--- config.mk ---
export PLATFORM = ihp-sg13g2
export DESIGN_NAME = rotary_field_editor
export DESIGN_NICKNAME = d
export VERILOG_FILES = /design/src/rtl/rotary_field_editor.sv
export SDC_FILE = /design/constraint.sdc
export NUM_CORES = 1
export LEC_CHECK = 0
export ABC_CLOCK_PERIOD_IN_PS = 3900
export BUFFER_PORTS_ARGS = -buffer_cell sg13g2_buf_4
export CAP_MARGIN = 5
export CORE_ASPECT_RATIO = 0.8
export CORE_MARGIN = 25
export CORE_UTILIZATION = 30
export CTS_BUF_LIST = sg13g2_buf_16
export DETAILED_ROUTE_END_ITERATION = 8
export MAX_ROUTING_LAYER = Metal4
export PLACE_DENSITY = 0.51
export SYNTH_ARGS = -nofsm -noshare
export SYNTH_HDL_FRONTEND = slang
export SYNTH_SLANG_ARGS = --single-unit
--- constraint.sdc ---
create_clock -name clk -period 3.9 [get_ports clk]
set_clock_uncertainty 0.15 [all_clocks]
set_input_delay 0.585 -clock clk [delete_from_list [all_inputs] [get_ports clk]]
set_output_delay 0.585 -clock clk [all_outputs]
set_load 0.1 [all_outputs]
--- src/rtl/rotary_field_editor.sv ---
// rotary_field_editor: browse/edit controller for a bank of user-adjustable
// registers driven by a rotary encoder and a push button.
// Optional feature macro: ROTARY_ACCEL_EN (accelerated steps while editing).
//
// Input protocol: rotary_event is a single-cycle step pulse with rotary_left
// qualifying its direction only in that cycle; there is no ready/backpressure,
// so every pulse is consumed in the cycle it arrives. push is a debounced level
// whose rising edge is the only thing acted upon.

module rotary_field_editor #(
    parameter int WIDTH          = 8,
    parameter int SEL_WIDTH      = 2,
    parameter int TIMEOUT_CYCLES = 165_000_000,
    parameter int ACCEL_WINDOW   = 3_300_000,
    parameter int ACCEL_STEP     = 4
) (
    input  logic                                 clk,
    input  logic                                 rst,
    input  logic                                 rotary_event,
    input  logic                                 rotary_left,
    input  logic                                 push,
    output logic [SEL_WIDTH-1:0]                 sel,
    output logic                                 editing,
    output logic [WIDTH*(2**SEL_WIDTH)-1:0]      values,
    output logic [WIDTH-1:0]                     edit_value,
    output logic                                 commit,
    output logic                                 cancel,
    output logic                                 fsm_state
);

    localparam int NUM_FIELDS = 2 ** SEL_WIDTH;
    localparam int BANK_W     = WIDTH * NUM_FIELDS;
    localparam int TW         = $clog2(TIMEOUT_CYCLES);

    typedef enum logic {
        BROWSE = 1'b0,
        EDIT   = 1'b1
    } state_t;

    state_t              state;
    state_t              state_nxt;
    logic [SEL_WIDTH-1:0] sel_nxt;
    logic [WIDTH-1:0]    working;
    logic [WIDTH-1:0]    working_nxt;
    logic [BANK_W-1:0]   values_nxt;
    logic                commit_nxt;
    logic                cancel_nxt;
    logic [TW-1:0]       tmo_cnt;
    logic [TW-1:0]       tmo_nxt;
    logic                push_q;
    logic                push_edge;
    logic [WIDTH:0]      step;
    logic [WIDTH:0]      up_sum;
    logic [WIDTH:0]      dn_diff;
    logic [WIDTH-1:0]    up_sat;
    logic [WIDTH-1:0]    dn_sat;
    logic [WIDTH-1:0]    cur_field;

    assign push_edge = push & ~push_q;
    assign cur_field = values[int'(sel)*WIDTH +: WIDTH];

    // Saturating adjust computed one bit wider so the carry/borrow flags the clamp.
    assign up_sum  = {1'b0, working} + step;
    assign dn_diff = {1'b0, working} - step;
    assign up_sat  = up_sum[WIDTH]  ? {WIDTH{1'b1}} : up_sum[WIDTH-1:0];
    assign dn_sat  = dn_diff[WIDTH] ? {WIDTH{1'b0}} : dn_diff[WIDTH-1:0];

`ifdef ROTARY_ACCEL_EN
    localparam int GW = $clog2(ACCEL_WINDOW + 1);

    logic [GW-1:0] gap_cnt;
    logic          last_left;
    logic          first_evt;

    // Track spacing and direction of encoder events, and whether the next edit
    // event is the first one since entering EDIT.
    always_ff @(posedge clk) begin
        if (rst) begin
            gap_cnt   <= '0;
            last_left <= 1'b0;
            first_evt <= 1'b0;
        end else begin
            if (rotary_event) begin
                gap_cnt   <= '0;
                last_left <= rotary_left;
            end else if (gap_cnt != GW'(ACCEL_WINDOW)) begin
                gap_cnt <= gap_cnt + 1'b1;
            end
            if (state == BROWSE && push_edge) begin
                first_evt <= 1'b1;
            end else if (state == EDIT && rotary_event && !push_edge) begin
                first_evt <= 1'b0;
            end
        end
    end

    assign step = (!first_evt && (gap_cnt < GW'(ACCEL_WINDOW)) && (rotary_left == last_left))
                  ? (WIDTH+1)'(ACCEL_STEP) : (WIDTH+1)'(1);
`else
    assign step = (WIDTH+1)'(1);
`endif

    // Next-state and datapath decisions; push edge outranks rotation, rotation outranks timeout.
    always_comb begin
        state_nxt   = state;
        sel_nxt     = sel;
        working_nxt = working;
        values_nxt  = values;
        commit_nxt  = 1'b0;
        cancel_nxt  = 1'b0;
        tmo_nxt     = tmo_cnt;
        unique case (state)
            BROWSE: begin
                if (push_edge) begin
                    state_nxt   = EDIT;
                    working_nxt = cur_field;
                    tmo_nxt     = '0;
                end else if (rotary_event) begin
                    sel_nxt = rotary_left ? sel - 1'b1 : sel + 1'b1;
                end
            end
            EDIT: begin
                if (push_edge) begin
                    values_nxt[int'(sel)*WIDTH +: WIDTH] = working;
                    commit_nxt = 1'b1;
                    state_nxt  = BROWSE;
                    tmo_nxt    = '0;
                end else if (rotary_event) begin
                    working_nxt = rotary_left ? dn_sat : up_sat;
                    tmo_nxt     = '0;
                end else if (tmo_cnt == TW'(TIMEOUT_CYCLES - 2)) begin
                    cancel_nxt = 1'b1;
                    state_nxt  = BROWSE;
                    tmo_nxt    = '0;
                end else if (tmo_cnt != {TW{1'b1}}) begin
                    tmo_nxt = tmo_cnt + 1'b1;
                end
            end
            default: state_nxt = BROWSE;
        endcase
    end

    // State, field bank and output pulse registers.
    always_ff @(posedge clk) begin
        if (rst) begin
            state   <= BROWSE;
            sel     <= '0;
            working <= '0;
            values  <= '0;
            commit  <= 1'b0;
            cancel  <= 1'b0;
            tmo_cnt <= '0;
            push_q  <= 1'b1;
        end else begin
            state   <= state_nxt;
            sel     <= sel_nxt;
            working <= working_nxt;
            values  <= values_nxt;
            commit  <= commit_nxt;
            cancel  <= cancel_nxt;
            tmo_cnt <= tmo_nxt;
            push_q  <= push;
        end
    end

    assign editing    = state;
    assign fsm_state  = state;
    assign edit_value = editing ? working : cur_field;

endmodule

==> flow_summary_export.csv, run 1 <==
group,metric,value,unit
sta,slew_viol_final,0,
yosys,synthTopCellsByArea,"dfrbpq_1 (44%), a21oi_1 (7.1%), nand2_1 (6.5%)",
final_layout,ff_latch_area,0.00363,sq mm
sta,max_slew_margin,80.1,%
yosys,synth.ff_latch_count,74,
yosys,synth_top_cell_by_area,"dfrbpq_1",
outcome,violations,"fanout limit",
sta,tightest_slew,0.498,ns
placed_design,dp_hpwl,15700,um
detailed_routing,wl_metal3,9790,um
final_layout,layout_common_cells,"nand2_1 (74), dfrbpq_1 (74), tiehi (74)",
worst_hold_path,min-delay-path-class,"flop to flop",
final_layout,nFillCells,1795,
yosys,avgSynthCellArea,14.7,sq um
clocking,cts_resized,0,
run,maxCapViolCount,0,
sta,period_share,60.8,%
final_layout,fin_cells,708,
final_layout,multiInputGateArea,0.00422,sq mm
sta,fmax,422,MHz
power_and_ir_drop,peakVddDrop,2570,uV
worst_setup_path,worstPathMaxFanout,8,
floorplan,n_tap_cell,0,
detailed_routing,antenna_left,0,
detailed_routing,routed_wl,20100,um
placed_design,port_buffers,50,
detailed_routing,via_count,4423,
worst_setup_path,end_kind,"output port",
floorplan,fp.dieW,236,um
floorplan,die_h,199,um
worst_setup_path,start_kind,"flop",
worst_setup_path,crit_arrival,1.63,ns
global_route,grt_max_degree,17,
sta,drv_fanout,1,
yosys,netlist_instances,567,
sta,hold_viol,0,
global_route,antenna_found_initial,0,
floorplan,core_area,0.0274,sq mm
sta,finalSetupViolations,0,
clocking,cts_setup_buffers,0,
floorplan,rows,39,
detailed_routing,routed_via_density,6.25,
outcome,status,"finished with violations",
worst_setup_path,critPathKind,"flop to output port",
detailed_routing,drt_iter0_drc,226,
clocking,htree_levels,4,
global_route,first_global_vias,4492,
power_and_ir_drop,power.total,2150,uW
clocking,insertion_delay,0.21,ns
final_layout,num_antenna_cells,0,
clocking,cts_hold_buf,0,
worst_setup_path,cp_data_required_time,3.16,ns
yosys,yosysUniqueCellTypes,34,
floorplan,ios,51,
floorplan,die_area,0.0470,sq mm
clocking,cts_buffers,17,
clocking,cts_tree,"built",
power_and_ir_drop,cellLeakagePower,1.11,uW
yosys,yosysWarnings,1,
final_layout,drive_above_1_share,10.5,%
detailed_routing,top_layer_used,"Metal4",
detailed_routing,wl_metal4,466,um
final_layout,area_growth,24.2,%
clocking,clk_pin_slew,0.02,ns
yosys,mappedNetlistArea,0.00832,sq mm
sta,rsz0062_at_grt,"no",
clocking,root_buffer,"buf_16",
detailed_routing,wl_metal2,9860,um
power_and_ir_drop,p_per_area,208,mW/mm^2
global_route,gr-total-overflow,0,
yosys,netlist.area_leader.share,43.6,%
global_route,grt_pass1_wl,30600,um
final_layout,finalNetCount,709,
global_route,track_usage,7.93,%
detailed_routing,wl_per_cell,28.4,um
detailed_routing,drt_pass1_iterations,4,
yosys,ys_seq_area_share,43.6,%
sta,setup-tns-final,0,ns
sta,min_period,2.37,ns
placed_design,placedCellCount,685,
clocking,cts_num_sinks,74,
detailed_routing,drcViolationCount,0,
floorplan,start_util,30.4,%
clocking,cts_max_path_buffers,2,
placed_design,globalplace.congestion,0.608,
[worst paths after layout]
path | start | endpoint | slack [ns] | cells past startpoint
max reg2reg | tmo_cnt[4]$_SDFFE_PP0P_ | tmo_cnt[19]$_SDFFE_PP0P_ | 1.72 | 6
min | tmo_cnt[6]$_SDFFE_PP0P_ | tmo_cnt[6]$_SDFFE_PP0P_ | 0.16 | 2
max | sel[0]$_SDFFE_PP0P_ | edit_value[0] | 1.53 | 6
min reg2reg | tmo_cnt[6]$_SDFFE_PP0P_ | tmo_cnt[6]$_SDFFE_PP0P_ | 0.16 | 2
[through the flow]
step                      worst slack, ns  hold WS, ns  util, %  instance area, sq um
after floorplan                      1.41        0.124        -                  8850
after global placement               1.72        0.148     34.8                  9530
after detailed placement             1.73        0.149     34.8                  9530
after CTS                            1.49        0.157     37.7                 10300
after global routing                 1.42        0.167     37.7                 10300
final                                1.53        0.155     37.7                 10300
[power by group]
group / internal, uW / switching (uW)
combinational: 70.1 / 127
clock: 632 / 268
sequential: 1040 / 10.1
total: 1750 / 405
[area by class of cell]
class	count	share of cell area [%]
multi-input cells	424	40.8
flip-flops and latches	74	35.1
repair buffers	95	10.2
clock buffers	17	7.46
tie cells	74	5.20
inverters	18	0.948
clock inverters	6	0.316
[sequential cells by signal, indices dropped and copies added, names as in the netlist]
| register | flops |
|---|---|
| sel | 2 |
| working | 8 |
| tmo_cnt | 28 |
| editing | 1 |
| push_q | 1 |
| commit | 1 |
| cancel | 1 |
| values | 32 |
[synthesized netlist by cell type, drive strengths merged]
cell    instances
nor3           33
xnor2           2
inv            18
mux4            8
a221oi          8
a22oi           1
or3             2
o21ai          41
nor2           44
nand4          22
and3            3
and2           13
or2             3
dfrbpq         74
a21o           11
nand2b         19
a21oi          66
and4            2
nand3          28
xor2            4
or4             8
nand2          75
buf            50
nor4           15
mux2            4
nor2b           9
nand3b          3
tiehi           1
[worst max-delay path, cell delays in order (launching register included)]
cell,delay [ns]
dfrbpq_1,0.26
buf_1,0.23
buf_1,0.25
mux4_1,0.32
and2_1,0.12
a21o_1,0.11
buf_4,0.14
[layer usage]
metal | GRT usage (%) | up-vias
Metal5 | - | -
Metal4 | 0.0844 | 0
Metal3 | 10.3 | 127
Metal2 | 12.8 | 2026
Metal1 | - | 2270
[cell families after synthesis]
kind of cell,count (synthesis),share of synthesized area [%]
AOI/OAI and AO/OA,127,14.9
xor gates and xnor gates,6,1.05
buffers and inverters,68,5.65
DFF,74,43.6
muxes,12,4.53
other,1,0.0872
and+or+nand+nor,279,30.2
No activity file was read; power rests on OpenSTA's default activity.
==> run 2: changes to the inputs <==
--- a/config.mk
+++ b/config.mk
@@ -5,7 +5,7 @@
 export SDC_FILE = /design/constraint.sdc
 export NUM_CORES = 1
 export LEC_CHECK = 0
-export ABC_CLOCK_PERIOD_IN_PS = 3900
+export ABC_CLOCK_PERIOD_IN_PS = 2000
 export BUFFER_PORTS_ARGS = -buffer_cell sg13g2_buf_4
 export CAP_MARGIN = 5
 export CORE_ASPECT_RATIO = 0.8
@@ -14,7 +14,7 @@
 export CTS_BUF_LIST = sg13g2_buf_16
 export DETAILED_ROUTE_END_ITERATION = 8
 export MAX_ROUTING_LAYER = Metal4
-export PLACE_DENSITY = 0.51
+export PLACE_DENSITY = 0.53
 export SYNTH_ARGS = -nofsm -noshare
 export SYNTH_HDL_FRONTEND = slang
 export SYNTH_SLANG_ARGS = --single-unit
==> constraint.sdc (replaced) <==
create_clock -name clk -period 2 [get_ports clk]
set_clock_uncertainty 0.15 [all_clocks]
set_input_delay 0.3 -clock clk [delete_from_list [all_inputs] [get_ports clk]]
set_output_delay 0.3 -clock clk [all_outputs]
set_load 0.1 [all_outputs]
==> run 2 against run 1 <==
Effect of this change:
- the flow still finishes with violations (fanout limit)
- register-to-register slack got worse by 1.5 ns
- die area did not move
- clock power rose by 100%
- largest power group unchanged
==> flow_summary_export.csv, run 2 (synthesis gave the netlist of run 1 again) <==
group,metric,value,unit
outcome,status,"finished with violations",
outcome,violations,"fanout limit",
floorplan,ios,51,
detailed_routing,via_count,4481,
power_and_ir_drop,p_per_area,403,mW/mm^2
final_layout,num_antenna_cells,0,
clocking,htree_levels,4,
placed_design,globalplace.congestion,0.633,
global_route,track_usage,8.12,%
worst_setup_path,cp_data_required_time,1.55,ns
sta,setup-tns-final,0,ns
floorplan,n_tap_cell,0,
global_route,antenna_found_initial,0,
power_and_ir_drop,pwr-share-seq,48.5,%
sta,min_period,1.79,ns
placed_design,pre_cts_ws,0.0828,ns
power_and_ir_drop,clkPwrFrac,42.4,%
sta,slew_viol_final,0,
sta,drv_fanout,1,
worst_setup_path,worstPathMaxFanout,7,
clocking,cts_max_path_buffers,2,
placed_design,dp_hpwl,16100,um
detailed_routing,drt_iter0_drc,215,
global_route,grt_max_degree,17,
sta,finalSetupViolations,0,
global_route,grt_pass1_wl,31100,um
clocking,clk_pin_slew,0.02,ns
worst_setup_path,start_kind,"flop",
final_layout,largest_register,"values",
worst_setup_path,r2r_cells,9,
sta,fmax,558,MHz
clocking,cts_tree,"built",
detailed_routing,wl_per_cell,27.6,um
floorplan,die_h,199,um
final_layout,finalNetCount,728,
sta,rsz0062_at_grt,"no",
final_layout,ff_latch_area,0.00363,sq mm
power_and_ir_drop,comb_power_share,9.1,%
power_and_ir_drop,switching_share,19.3,%
final_layout,nFillCells,1756,
clocking,cts_hold_buf,0,
final_layout,multiInputGateArea,0.00422,sq mm
floorplan,start_util,30.4,%
detailed_routing,antenna_left,0,
sta,fin_ws,0.209,ns
worst_setup_path,end_kind,"output port",
power_and_ir_drop,cellLeakagePower,1.10,uW
power_and_ir_drop,p_sw,820,uW
detailed_routing,drt_pass1_iterations,4,
run,maxCapViolCount,0,
sta,max_slew_margin,84.3,%
floorplan,rows,39,
detailed_routing,drcViolationCount,0,
power_and_ir_drop,p_int,3420,uW
clocking,cts_buffers,17,
global_route,gr-total-overflow,0,
final_layout,layout_common_cells,"nand2_1 (74), tiehi (74), dfrbpq_1 (72)",
floorplan,core_area,0.0274,sq mm
power_and_ir_drop,peakVddDrop,8370,uV
clocking,insertion_delay,0.22,ns
final_layout,biggestRegsByFlops,"values x32, tmo_cnt x28, working x8",
placed_design,port_buffers,50,
final_layout,fin_util,38.5,%
sta,hold_viol,0,
worst_setup_path,crit_arrival,1.34,ns
global_route,first_global_vias,4646,
worst_hold_path,whs_path_depth,2,
clocking,cts_num_sinks,74,
floorplan,die_area,0.0470,sq mm
sta,tightest_slew,0.394,ns
worst_hold_path,min-delay-path-class,"input port to flop",
sta,period_share,89.6,%
worst_setup_path,critPathKind,"flop to output port",
final_layout,area_growth,26.6,%
final_layout,drive_above_1_share,10.7,%
detailed_routing,routed_wl,20300,um
clocking,root_buffer,"buf_16",
floorplan,fp.dieW,236,um
detailed_routing,routed_via_density,6.09,
final_layout,largest_register_ff_count,32,
-- run 2: changes by cell type in the layout (fill, tap and decap cells not counted), sizes merged --
cell  previous run  this run
buf            112       131
inv             24        33
-- run 2: timing repair --
action                     in CTS  in global routing
setup endpoints to repair       0                 21
resized for setup               0                  0
setup buffers                   0                  5
-- run 2: worst paths after layout --
path | startpoint | to | slack, ns
worst max-delay path | sel[0]$_SDFFE_PP0P_ | edit_value[2] | 0.21
worst max register to register | tmo_cnt[4]$_SDFFE_PP0P_ | tmo_cnt[2]$_SDFFE_PP0P_ | 0.23
worst min register to register | tmo_cnt[7]$_SDFFE_PP0P_ | tmo_cnt[7]$_SDFFE_PP0P_ | 0.17
worst min-delay path | rst | tmo_cnt[5]$_SDFFE_PP0P_ | 0.09
-- run 2: per-layer routing --
| metal | wire [um] | GRT usage [%] |
|---|---|---|
| Metal4 | 604 | 0.112 |
| Metal2 | 9880 | 13.1 |
| Metal5 | 0 | - |
| Metal3 | 9850 | 10.5 |
-- run 2: power groups by stage --
stage	clock network [uW]	logic (uW)	registers (uW)
3_5_place_dp	0	386	2070
5_1_grt	1900	419	2060
6_report	1800	387	2060
3_3_place_gp	0	380	2070
4_1_cts	1830	387	2060
2_1_floorplan	0	265	2090
-- run 2: final cells by class --
cell class | instances | area share [%]
tie | 74 | 5.10
clock buffer | 17 | 7.32
sequential | 74 | 34.4
timing repair buffer | 114 | 11.4
inverter | 18 | 0.930
clock inverter | 15 | 0.775
multi-input combinational | 424 | 40.0
-- run 2: worst max-delay path, stage by stage, from the launching register on --
cell and delay [ns]:
dfrbpq_2 0.23, buf_2 0.18, buf_1 0.14, mux4_1 0.28
nand2_1 0.06, o21ai_1 0.07, buf_4 0.16
-- run 2: per-stage QoR --
step / hold slack, ns / power [uW] / instances / cell area [sq um]
2_1_floorplan: 0.124 / 2350 / 640 / 8860
3_3_place_gp: 0.154 / 2450 / 699 / 9640
3_5_place_dp: 0.154 / 2460 / 699 / 9640
4_1_cts: 0.0572 / 4280 / 731 / 10500
5_1_grt: 0.0753 / 4370 / 736 / 10500
6_report: 0.0942 / 4240 / 736 / 10500
==> run 3: changes to the inputs <==
--- a/config.mk
+++ b/config.mk
@@ -15,6 +15,7 @@
 export DETAILED_ROUTE_END_ITERATION = 8
 export MAX_ROUTING_LAYER = Metal4
 export PLACE_DENSITY = 0.53
+export REMOVE_ABC_BUFFERS = 1
 export SYNTH_ARGS = -nofsm -noshare
 export SYNTH_HDL_FRONTEND = slang
 export SYNTH_SLANG_ARGS = --single-unit
==> run 3 against run 2 <==
Effect of this change:
- the run still ends with fanout limit unresolved
- sequential share of layout area is 0.084 points higher
- worst setup slack lost 0.060 ns
- cell area down 0.34%
- die area unchanged
- non-clock buffer count up 1
- via count down 1.1%
- flip-flop and latch count did not move
- critical path type is now flop to flop
==> flow_summary_export.csv, run 3 (synthesis gave the netlist of run 1 again) <==
group,metric,value,unit
detailed_routing,drt_iter0_drc,226,
global_route,gr-usage-metal3,10.4,%
sta,period_share,92.6,%
global_route,first_global_vias,4655,
global_route,metal2_usage,13.3,%
worst_setup_path,r2r_cells,7,
placed_design,globalplace.congestion,0.645,
sta,rsz0062_at_grt,"no",
detailed_routing,drt_pass1_iterations,5,
clocking,insertion_delay,0.22,ns
clocking,cts_num_sinks,74,
floorplan,ios,51,
power_and_ir_drop,cellLeakagePower,1.11,uW
power_and_ir_drop,power.total,4190,uW
detailed_routing,drcViolationCount,0,
worst_setup_path,r2r-start,"tmo_cnt[9]$_SDFFE_PP0P_",
sta,fmax,540,MHz
floorplan,die_area,0.0470,sq mm
final_layout,largest_register,"values",
clocking,htree_levels,4,
detailed_routing,routed_via_density,6.09,
worst_hold_path,min_from,"push",
worst_setup_path,critical-path-max-stage-delay,0.41,ns
final_layout,finalNetCount,729,
detailed_routing,via_count,4432,
final_layout,area_growth,26.2,%
clocking,cts_tree,"built",
clocking,root_buffer,"buf_16",
global_route,gr-total-overflow,0,
sta,drv_fanout,1,
final_layout,drive_above_1_share,10.9,%
final_layout,largest_register_ff_count,32,
final_layout,postLayoutCellArea,0.0105,sq mm
global_route,busiest_layer,"Metal2",
worst_setup_path,crit_top_cell,"nand4_1",
worst_setup_path,r2r_slack,0.15,ns
worst_setup_path,crit_chain,"and2_1, nand4_1, nor4_1, nor2_1, buf_2, nand4_1, nand3_1",
worst_setup_path,critPathBufInv,1,
worst_hold_path,holdPathEnd,"push_q$_SDFF_PP1_",
clocking,cts_max_path_buffers,2,
floorplan,n_tap_cell,0,
floorplan,core_area,0.0274,sq mm
worst_setup_path,worstPathMaxFanout,8,
worst_hold_path,whs_path_depth,2,
global_route,grt_max_degree,17,
power_and_ir_drop,p_per_area,399,mW/mm^2
sta,finalSetupViolations,0,
final_layout,layout_common_cells,"nand2_1 (74), dfrbpq_1 (74), tiehi (74)",
final_layout,nFillCells,1750,
final_layout,num_antenna_cells,0,
floorplan,start_util,30.4,%
sta,slew_viol_final,0,
global_route,grt_use_metal4,0.0281,%
worst_setup_path,crit_arrival,1.79,ns
run,maxCapViolCount,0,
clocking,clk_pin_slew,0.02,ns
detailed_routing,routed_wl,20100,um
floorplan,rows,39,
placed_design,dp_hpwl,15800,um
sta,max_slew_margin,80.3,%
detailed_routing,wl_per_cell,27.6,um
worst_setup_path,timing.rr.end,"tmo_cnt[16]$_SDFFE_PP0P_",
clocking,cts_setup_buffers,0,
worst_setup_path,critPathKind,"flop to flop",
global_route,antenna_found_initial,0,
clocking,cts_buffers,17,
global_route,grt_pass1_wl,31300,um
clocking,cts_hold_buf,0,
worst_setup_path,cp_data_required_time,1.94,ns
sta,hold_viol,0,
outcome,status,"finished with violations",
placed_design,port_buffers,50,
outcome,violations,"fanout limit",
worst_hold_path,min-delay-path-class,"input port to flop",
worst_setup_path,cp_top_family,"simple AND/OR/NAND/NOR gates",
floorplan,fp.dieW,236,um
global_route,track_usage,8.10,%
sta,tightest_slew,0.494,ns
worst_setup_path,end_kind,"flop",
floorplan,die_h,199,um
detailed_routing,antenna_left,0,
final_layout,biggestRegsByFlops,"values x32, tmo_cnt x28, working x8",
sta,min_period,1.85,ns
worst_setup_path,start_kind,"flop",
placed_design,place_area,0.00970,sq mm
clocking,cts_resized,0,
worst_setup_path,crit_slowest_cell,"nor4_1",
power_and_ir_drop,peakVddDrop,6450,uV
-- run 3: area by class of cell --
cell class                      instances  area [sq um]  share of cell area (%)
Multi-Input combinational cell        424          4220                    40.2
Sequential cell                        74          3630                    34.5
Timing Repair Buffer                  115          1220                    11.6
Clock buffer                           17           771                    7.34
Tie cell                               74           537                    5.11
Inverter                               18          98.0                   0.933
Clock inverter                          6          32.7                   0.311
-- run 3: per-stage QoR --
step	hold WS (ns)	TNS, ns	std cells	worst slack, ns	util (%)
6_report	0.127	0	728	0.149	38.3
5_1_grt	0.115	0	728	0.0388	38.3
4_1_cts	0.103	0	728	0.0968	38.3
3_5_place_dp	0.144	0	705	0.210	35.4
3_3_place_gp	0.150	0	705	0.213	35.4
2_1_floorplan	0.124	-25.28	590	-0.705	-
-- run 3: per-layer routing --
layer | routed length [um] | part of all wire (%) | vias to the layer above
Metal1 | - | - | 2308
Metal2 | 9950 | 50 | 2041
Metal3 | 9780 | 49 | 83
Metal4 | 358 | 1.8 | 0
Metal5 | 0 | 0 | -
-- run 3: worst max path at each step --
stage | startpoint | endpoint | cells after the start
2_1_floorplan | editing$_SDFF_PP0_ | edit_value[2] | 2
3_3_place_gp | tmo_cnt[14]$_SDFFE_PP0P_ | tmo_cnt[21]$_SDFFE_PP0P_ | 6
3_5_place_dp | tmo_cnt[9]$_SDFFE_PP0P_ | tmo_cnt[16]$_SDFFE_PP0P_ | 7
4_1_cts | sel[0]$_SDFFE_PP0P_ | edit_value[0] | 5
5_1_grt | sel[0]$_SDFFE_PP0P_ | edit_value[0] | 5
6_report | tmo_cnt[9]$_SDFFE_PP0P_ | tmo_cnt[16]$_SDFFE_PP0P_ | 7
-- run 3: where the power goes --
group	switching, uW	internal [uW]	total, uW
Clock	517	1230	1750
Sequential	22.6	2030	2060
Combinational	243	143	386
